[src/rtl/arbiter_pkg.sv]
// arbiter_pkg: shared types and helpers for the round-robin arbiter.
// Holds the round-robin pick function and source-index sizing.
package arbiter_pkg;

    localparam int MAX_CH = 64;
    localparam int IDX_W  = 6;

    typedef struct packed {
        logic             found;
        logic [IDX_W-1:0] idx;
    } pick_t;

    function automatic int src_w(input int ch);
        return (ch > 1) ? $clog2(ch) : 1;
    endfunction

    // First set bit of valid, scanning last+1, last+2, ... modulo n.
    function automatic pick_t rr_pick(
        input logic [MAX_CH-1:0] valid,
        input int                n,
        input int                last
    );
        pick_t            r;
        logic [IDX_W-1:0] c;
        r = '0;
        for (int k = 1; k <= MAX_CH; k++) begin
            c = IDX_W'((last + k) % n);
            if (k <= n && !r.found && valid[c]) begin
                r.found = 1'b1;
                r.idx   = c;
            end
        end
        return r;
    endfunction

endpackage

[src/rtl/arbiter_buffer.sv]
// arbiter_buffer: circular FIFO with push/pop, full/empty and count.
// Ports: i_push/i_data write, i_pop/o_data read head, o_full/o_empty/o_count.
module arbiter_buffer
    import arbiter_pkg::*;
#(
    parameter int WIDTH = 8,
    parameter int DEPTH = 2
) (
    input  logic                       i_clk,
    input  logic                       i_rst,
    input  logic                       i_push,
    input  logic [WIDTH-1:0]           i_data,
    input  logic                       i_pop,
    output logic [WIDTH-1:0]           o_data,
    output logic                       o_full,
    output logic                       o_empty,
    output logic [$clog2(DEPTH+1)-1:0] o_count
);

    localparam int PW = (DEPTH > 1) ? $clog2(DEPTH) : 1;
    localparam int CW = $clog2(DEPTH + 1);

    logic [WIDTH-1:0] mem [DEPTH];
    logic [PW-1:0]    wr_ptr;
    logic [PW-1:0]    rd_ptr;

    // Explicit wrap so non-power-of-2 depths work.
    function automatic logic [PW-1:0] bump(input logic [PW-1:0] p);
        return (p == PW'(DEPTH - 1)) ? '0 : p + 1'b1;
    endfunction

    always_ff @(posedge i_clk or posedge i_rst) begin
        if (i_rst) begin
            wr_ptr  <= '0;
            rd_ptr  <= '0;
            o_count <= '0;
            for (int i = 0; i < DEPTH; i++) begin
                mem[i] <= '0;
            end
        end else begin
            if (i_push) begin
                mem[wr_ptr] <= i_data;
                wr_ptr      <= bump(wr_ptr);
            end
            if (i_pop) begin
                rd_ptr <= bump(rd_ptr);
            end
            case ({i_push, i_pop})
                2'b10:   o_count <= o_count + 1'b1;
                2'b01:   o_count <= o_count - 1'b1;
                default: o_count <= o_count;
            endcase
        end
    end

    assign o_data  = mem[rd_ptr];
    assign o_full  = (o_count == CW'(DEPTH));
    assign o_empty = (o_count == '0);

endmodule

[src/rtl/arbiter_rr.sv]
// arbiter_rr: N-channel round-robin arbiter with output buffer and packet lock.
// Ports: i_in_* per-channel streams, o_in_ready grant, o_x_* buffered output.
module arbiter_rr
    import arbiter_pkg::*;
#(
    parameter int WIDTH    = 32,
    parameter int CHANNELS = 4,
    parameter int DEPTH    = 2,
    parameter int PACKET   = 0
) (
    input  logic                        i_clk,
    input  logic                        i_rst,
    input  logic [CHANNELS*WIDTH-1:0]   i_in_data,
    input  logic [CHANNELS-1:0]         i_in_last,
    input  logic [CHANNELS-1:0]         i_in_valid,
    output logic [CHANNELS-1:0]         o_in_ready,
    output logic [WIDTH-1:0]            o_x_data,
    output logic                        o_x_last,
    output logic [$clog2(CHANNELS)-1:0] o_x_source,
    output logic                        o_x_valid,
    input  logic                        i_x_ready
);

    localparam int SW = src_w(CHANNELS);
    localparam int BW = WIDTH + 1 + SW;
    localparam int CW = $clog2(DEPTH + 1);

    logic [SW-1:0]     last_grant;
    logic [SW-1:0]     lock_ch;
    logic [SW-1:0]     grant;
    logic              locked;
    logic              grant_ok;
    logic              space;
    logic              accept;
    logic              pop;
    logic              sel_valid;
    logic              sel_last;
    logic [WIDTH-1:0]  sel_data;
    logic [MAX_CH-1:0] valid_ext;
    pick_t             pick;
    logic [CW-1:0]     count;
    logic              full;
    logic              empty;
    logic              unused_full;
    logic [BW-1:0]     head;

    // A held lock overrides the round-robin scan.
    always_comb begin
        valid_ext = '0;
        valid_ext[CHANNELS-1:0] = i_in_valid;
        pick     = rr_pick(valid_ext, CHANNELS, int'(last_grant));
        grant    = '0;
        grant_ok = 1'b0;
        if (locked) begin
            grant    = lock_ch;
            grant_ok = 1'b1;
        end else if (pick.found) begin
            grant    = pick.idx[SW-1:0];
            grant_ok = 1'b1;
        end
    end

    always_comb begin
        sel_data   = '0;
        sel_last   = 1'b0;
        sel_valid  = 1'b0;
        o_in_ready = '0;
        for (int n = 0; n < CHANNELS; n++) begin
            if (grant == SW'(n)) begin
                sel_data      = i_in_data[n*WIDTH +: WIDTH];
                sel_last      = i_in_last[n];
                sel_valid     = i_in_valid[n];
                o_in_ready[n] = grant_ok && space && !i_rst;
            end
        end
    end

    // Space comes from the registered count only, never from i_x_ready.
    assign space  = (count < CW'(DEPTH));
    assign accept = grant_ok && space && sel_valid && !i_rst;
    assign pop    = o_x_valid && i_x_ready;

    always_ff @(posedge i_clk or posedge i_rst) begin
        if (i_rst) begin
            last_grant <= SW'(CHANNELS - 1);
            locked     <= 1'b0;
            lock_ch    <= '0;
        end else if (accept) begin
            last_grant <= grant;
            if (PACKET != 0) begin
                locked  <= !sel_last;
                lock_ch <= grant;
            end
        end
    end

    arbiter_buffer #(
        .WIDTH (BW),
        .DEPTH (DEPTH)
    ) u_buf (
        .i_clk   (i_clk),
        .i_rst   (i_rst),
        .i_push  (accept),
        .i_data  ({sel_data, sel_last, grant}),
        .i_pop   (pop),
        .o_data  (head),
        .o_full  (full),
        .o_empty (empty),
        .o_count (count)
    );

    assign unused_full = full;
    assign o_x_valid   = !empty;
    assign o_x_data    = head[BW-1 -: WIDTH];
    assign o_x_last    = head[SW];
    assign o_x_source  = head[SW-1:0];

endmodule

[config.mk]
export PLATFORM = ihp-sg13g2
export DESIGN_NAME = arbiter_rr
export DESIGN_NICKNAME = d
export VERILOG_FILES = /design/src/rtl/arbiter_pkg.sv /design/src/rtl/arbiter_buffer.sv /design/src/rtl/arbiter_rr.sv
export SDC_FILE = /design/constraint.sdc
export NUM_CORES = 1
export LEC_CHECK = 0
export ABC_AREA = 1
export BUFFER_PORTS_ARGS = -buffer_cell sg13g2_buf_1
export CAP_MARGIN = 30
export CORE_MARGIN = 30
export CORE_UTILIZATION = 59
export CTS_BUF_LIST = sg13g2_buf_8
export CTS_CLUSTER_DIAMETER = 150
export DETAILED_ROUTE_END_ITERATION = 16
export MAX_ROUTING_LAYER = Metal4
export PLACE_DENSITY = 0.9
export SYNTH_ARGS = -nofsm -noshare
export SYNTH_HDL_FRONTEND = slang
export SYNTH_SLANG_ARGS = --single-unit
export TNS_END_PERCENT = 50
[constraint.sdc]
create_clock -name i_clk -period 7.1 [get_ports i_clk]
set_clock_uncertainty 0.15 [all_clocks]
set_input_delay 0.355 -clock i_clk [delete_from_list [all_inputs] [get_ports i_clk]]
set_output_delay 0.355 -clock i_clk [all_outputs]
set_load 0.05 [all_outputs]
Yosys cells after proc, flatten, opt, wreduce, memory -nomap -nowiden
Index checks and enable logic that the tools add are counted.
- output and inout port bits: 40
- bits in registers: 76
- bits of input ports: 139
- logic and storage cells: 93
- reductions and logical operators: 21
- equal/unequal tests: 5
- bitwise operators: 6
- magnitude comparators: 8
- mux-type cells: 39
- add/subtract/negate cells: 8
- operators with widths (kind ; count):
    $mux W35 ; 4
    $mux W32 ; 4
    $bwmux W70 ; 1
    $demux W35 S1 ; 1
    $lt A6 B7 Y1 const B ; 4
    $mux W7 ; 4
    $mux W1 ; 19
    $bmux W1 S3 ; 4
    $logic_and A1 B1 Y1 ; 9
    $reduce_or A2 Y1 ; 4
    $add A2 B1 Y2 const B ; 3
    $eq A2 B2 Y1 const B ; 3
    $logic_not A1 Y1 ; 5
    $add A2 B2 Y2 const B ; 2
    $and A1 B1 Y1 const A ; 4
    $eq A2 B1 Y1 const B ; 2
    $ge A2 B2 Y1 const B ; 2
    $logic_not A2 Y1 ; 2
    $not A1 Y2 ; 2
    $pmux W2 S2 ; 1
    $add A1 B1 Y1 const B ; 2
    $lt A2 B1 Y1 const B ; 1
    $lt A2 B2 Y1 const B ; 1
    $mux W2 ; 1
    other kinds (2) ; 2

Longest topological paths before layout
- depth in word-level cells: 25
- gate-level depth with buffers: 17
- mapped depth without buffers: 14

Modules after synthesis
Synthesis repeated with hierarchy kept, for this count alone.
- cells, all modules: 717
- area total of the unflattened synthesis: 9857.6 sq um
- modules (own cells, without submodules) (module ; cells an instance ; times used ; area each (sq um) ; seq. area each (sq um)):
    arbiter_buffer ; 323 ; 1 ; 6221.6 ; 3625.2
    arbiter_rr ; 394 ; 1 ; 3636.1 ; 98.0

Least setup slack after synthesis
OpenSTA, ideal clock, no wires.
- path kind: input to output
- from: input i_rst
- to: output o_in_ready[1]
- arrival: 2.359 ns
- stages on the path: 4
- buffers on the path: 1
- required time: 6.595 ns
- path slack: 4.236 ns
- cell sequence: inv_1 -> nand3_1 -> buf_4 -> nor3_1
- longest elaborated chain between the ends: 3
- ends and longest elaborated chain (element ; line ; text):
    start: declaration ; arbiter_rr.sv:12 ; input logic i_rst,
    $logic_not A1 Y1 (no line) ; n/a ;
    $logic_and A1 B1 Y1 ; arbiter_rr.sv:73 ; o_in_ready[n] = grant_ok && space && !i_rst;
    $mux W1 ; arbiter_rr.sv:69 ; if (grant == SW'(n)) begin
    end: declaration ; arbiter_rr.sv:16 ; output logic [CHANNELS-1:0] o_in_ready,
Every way passes these cells.

Worst setup path in the final report
- from: register last_grant[0]
- to: register u_buf.mem[19] (netlist name)
- longest elaborated chain between the ends: 23
- elaborated cells between the ends (all ways): 48
- those cells by class: add/sub: 4; eq/ne: 3; mux: 23; bitwise: 4; reduce/logical: 14
- ends and longest elaborated chain (element ; line ; text):
    start: declaration ; arbiter_rr.sv:28 ; logic [SW-1:0] last_grant;
    start signal: assignment ; arbiter_rr.sv:85 ; last_grant <= SW'(CHANNELS - 1);
    start signal: assignment ; arbiter_rr.sv:89 ; last_grant <= grant;
    $add A2 B1 Y2 ; arbiter_pkg.sv:27 ; c = IDX_W'((last + k) % n);
    $reduce_or A2 Y1 (no line) ; n/a ;
    $and A1 B1 Y1 (no line) ; n/a ;
    $bmux W1 S3 ; arbiter_pkg.sv:28 ; if (k <= n && !r.found && valid[c]) begin
    $mux W1 (implied by the code) ; arbiter_pkg.sv:28 ;
    $mux W7 ; arbiter_pkg.sv:28 ;
    $logic_not A1 Y1 ; arbiter_pkg.sv:28 ;
    $logic_and A1 B1 Y1 ; arbiter_pkg.sv:28 ;
    [3 not listed] ; n/a ;
    $mux W7 ; arbiter_pkg.sv:28 ;
    $logic_not A1 Y1 ; arbiter_pkg.sv:28 ;
    $logic_and A1 B1 Y1 ; arbiter_pkg.sv:28 ;
    $mux W7 (*) ; arbiter_pkg.sv:28 ;
    $mux W2 ; arbiter_rr.sv:57 ; end else if (pick.found) begin
    $logic_not A2 Y1 ; arbiter_rr.sv:69 ;
    $mux W1 (4 in a row) ; arbiter_rr.sv:69 ;
    $logic_and A1 B1 Y1 (2 in a row) ; arbiter_rr.sv:80 ; assign accept = grant_ok && space && sel_valid && !i_rst;
    end signal: indexed assignment ; arbiter_buffer.sv:42 ; mem[wr_ptr] <= i_data;
    end: declaration ; arbiter_buffer.sv:23 ; logic [WIDTH-1:0] mem [DEPTH];
Every way passes the cells marked *; elsewhere a longest branch is shown, timed or not. The select of a mux whose other input is x is not followed.
A chain may end at the register's enable or synchronous reset.

==> results.yml <==
outcome:
  status: "finished, violations left"
  violations: "max-fanout violations"
detailed_routing:
  drc_errors: 0
  avgViaCountPerCell: 5.558
  metal3_length_um: 11070
  wl_metal4_um: 647
  vias: 5252
  drtPass1Iterations: 5
  ant_nets: 0
  wl_per_cell_um: 24.81
  drt_iter0_markers: 249
  wl_metal2_um: 11730
  wirelength_um: 23450
yosys:
  synthTopCellsByArea: "dfrbpq_1 39%, nand2_1 13%, nand3_1 9.5%"
  synth_seq_area_share: 0.3945
  syn_area_um2: 9439
  syn-instance-count: 715
  avgSynthCellArea_um2: 13.20
  ys_ff_latch: 76
  synth_fp_nets: 854
  synth_top_area_cell: "dfrbpq_1"
  yosysUniqueCellTypes: 24
  synth_top_area_frac: 0.3945
  yosys_warnings: 1
clocking:
  postCtsSetupRepairBufs: 0
  clk_pin_slew_ns: 0.03
  cts.htree.levels: 4
  cts_buffers: 17
  ctsResizeCount: 0
  root_buffer: "buf_8"
  cts_buffer_depth: 2
  cts_sinks: 76
  clock_latency_ns: 0.22
  hold_buffers: 0
  cts_tree: "done"
sta:
  setup-tns-final_ns: 0
  worst_pin_slew_ns: 0.3987
  max_freq_mhz: 409.2
  rsz0062_at_grt: "false"
  finalSetupViolCount: 0
  period_needed_ns: 2.444
  drv_fanout: 1
  hold_viol_final: 0
  final_max_slew_viol_count: 0
  post-route-period-util: 0.3442
  timing.slew.headroom: 0.8410
setup_path:
  startpoint: "last_grant[0]"
  arrival_ns: 2.40
  r2r_slack_ns: 4.66
  worst_setup_path_start_kind: "flip-flop"
  cp_max_fo: 8
  cp.required_ns: 7.06
  ff2ff_path_depth: 14
  rr_startpoint: "last_grant[0]"
  end_kind: "flip-flop"
  endpoint: "u_buf.mem[19]"
  rr_endpoint: "u_buf.mem[19]"
  path_class: "flip-flop to flip-flop"
floorplanning:
  die_w_um: 186.5
  initial_core_util: 0.5994
  rows: 33
  core_um2: 15750
  die_area_um2: 34770
  tap_cells: 0
  die_h_um: 186.5
  io_pins: 179
global_route:
  grt_max_degree: 17
  antenna_found_initial: 0
  globalRouteOverflowTotal: 0
  grt.total_usage: 0.1255
  grt_pass1_wl_um: 35620
  grt_pass1_vias: 5350
placement:
  io_buffer_count: 178
  place.gp.congestion: 0.7643
  hpwl_um: 19670
final_layout:
  num-nets-final: 1082
  multiInputGateArea_um2: 4812
  drive_above_1_share: 0.09630
  antennaDiodeCount: 0
  seqCellArea_um2: 3723
  nFillCells: 823
  fin_util: 0.7056
  area_delta_synth_final_pct: 17.72
flow_run:
  cap_viol_max_count: 0
hold_path:
  hp-class: "flip-flop to flip-flop"
how the worst min path moves through the flow:
stage | endpoint | slack, ns | cells past startpoint | startpoint
final | u_buf.mem[1] | 0.15 | 2 | u_buf.mem[1]
after global routing | u_buf.mem[36] | 0.18 | 2 | u_buf.mem[36]
after CTS | u_buf.o_count[1] | 0.16 | 2 | u_buf.o_count[1]
after detailed placement | u_buf.mem[1] | 0.14 | 2 | u_buf.mem[1]
after global placement | u_buf.mem[0] | 0.13 | 2 | u_buf.mem[0]
after floorplan | u_buf.mem[0] | 0.12 | 2 | u_buf.mem[0]
registers in the layout, indices dropped and copies added (netlist names):
signal	count
u_buf.wr_ptr	1
u_buf.o_count	2
last_grant	2
u_buf.rd_ptr	1
u_buf.mem	70
cells in the final DEF (no fill, tap or decap):
cell type	synthesis	layout
buf_8	9	17
xnor2_1	3	3
xor2_1	2	2
nor2b_1	46	46
nor2b_2	21	21
nand3_1	99	99
inv_2	2	2
a21oi_1	4	4
nand2b_1	34	34
mux2_1	1	1
dfrbpq_1	76	76
nand2_2	42	42
nor3_1	70	70
inv_8	1	1
o21ai_1	40	40
nand2_1	164	164
nor2_1	7	7
buf_1	11	260
inv_1	43	47
nor2_2	8	8
nand4_1	1	1
critical path: stages (launching register included):
cell and delay, ns:
dfrbpq_1 0.21, buf_1 0.20, nand2_1 0.10, nand2_2 0.07, nor2_2 0.07, nand3_1 0.05
nand3_1 0.32, inv_2 0.13, nand2_1 0.21, buf_1 0.17, buf_1 0.15, buf_1 0.15
buf_1 0.13, nor3_1 0.16, nor2b_2 0.05
cell families after synthesis:
family                 after synthesis  share of synthesized area
flip-flops                          76                     0.3945
XOR/XNOR                             5                   0.007689
AND/OR/NAND/NOR                    492                     0.4579
AO/OA/AOI/OAI                       44                    0.04229
buffers and inverters               97                    0.09573
multiplexers                         1                   0.001922
cells in the mapped netlist (all sizes together):
master	count
dfrbpq	76
nand2	206
nor3	70
xor2	2
o21ai	40
mux2	1
nand4	1
nand3	99
buf	51
xnor2	3
nand2b	34
a21oi	4
nor2	15
inv	46
nor2b	67
metal layers:
metal | share of wire | global-route usage
Metal5 | 0 | -
Metal4 | 0.028 | 0.0003887
Metal3 | 0.47 | 0.1505
Metal2 | 0.50 | 0.2186
cell type report:
class                           instances  share of cell area
Multi-Input combinational cell        542              0.4330
Sequential cell                        76              0.3351
Timing Repair Buffer                  260              0.1698
Clock buffer                           17             0.03609
Inverter                               46             0.02400
Clock inverter                          4            0.001960
metrics by stage:
stage               setup WS (ns)  instances  hold WS, ns  area [um2]
CTS                         4.658        945       0.1560       11110
global route                4.431        945       0.1799       11110
detailed placement          4.669        924       0.1386       10690
global placement            4.818        924       0.1316       10690
finish                      4.656        945       0.1531       11110
floorplan                   4.236        715       0.1180        9439
Power is not shown: default switching activity piles up to over one toggle a cycle in this logic, so the estimate is an artifact.
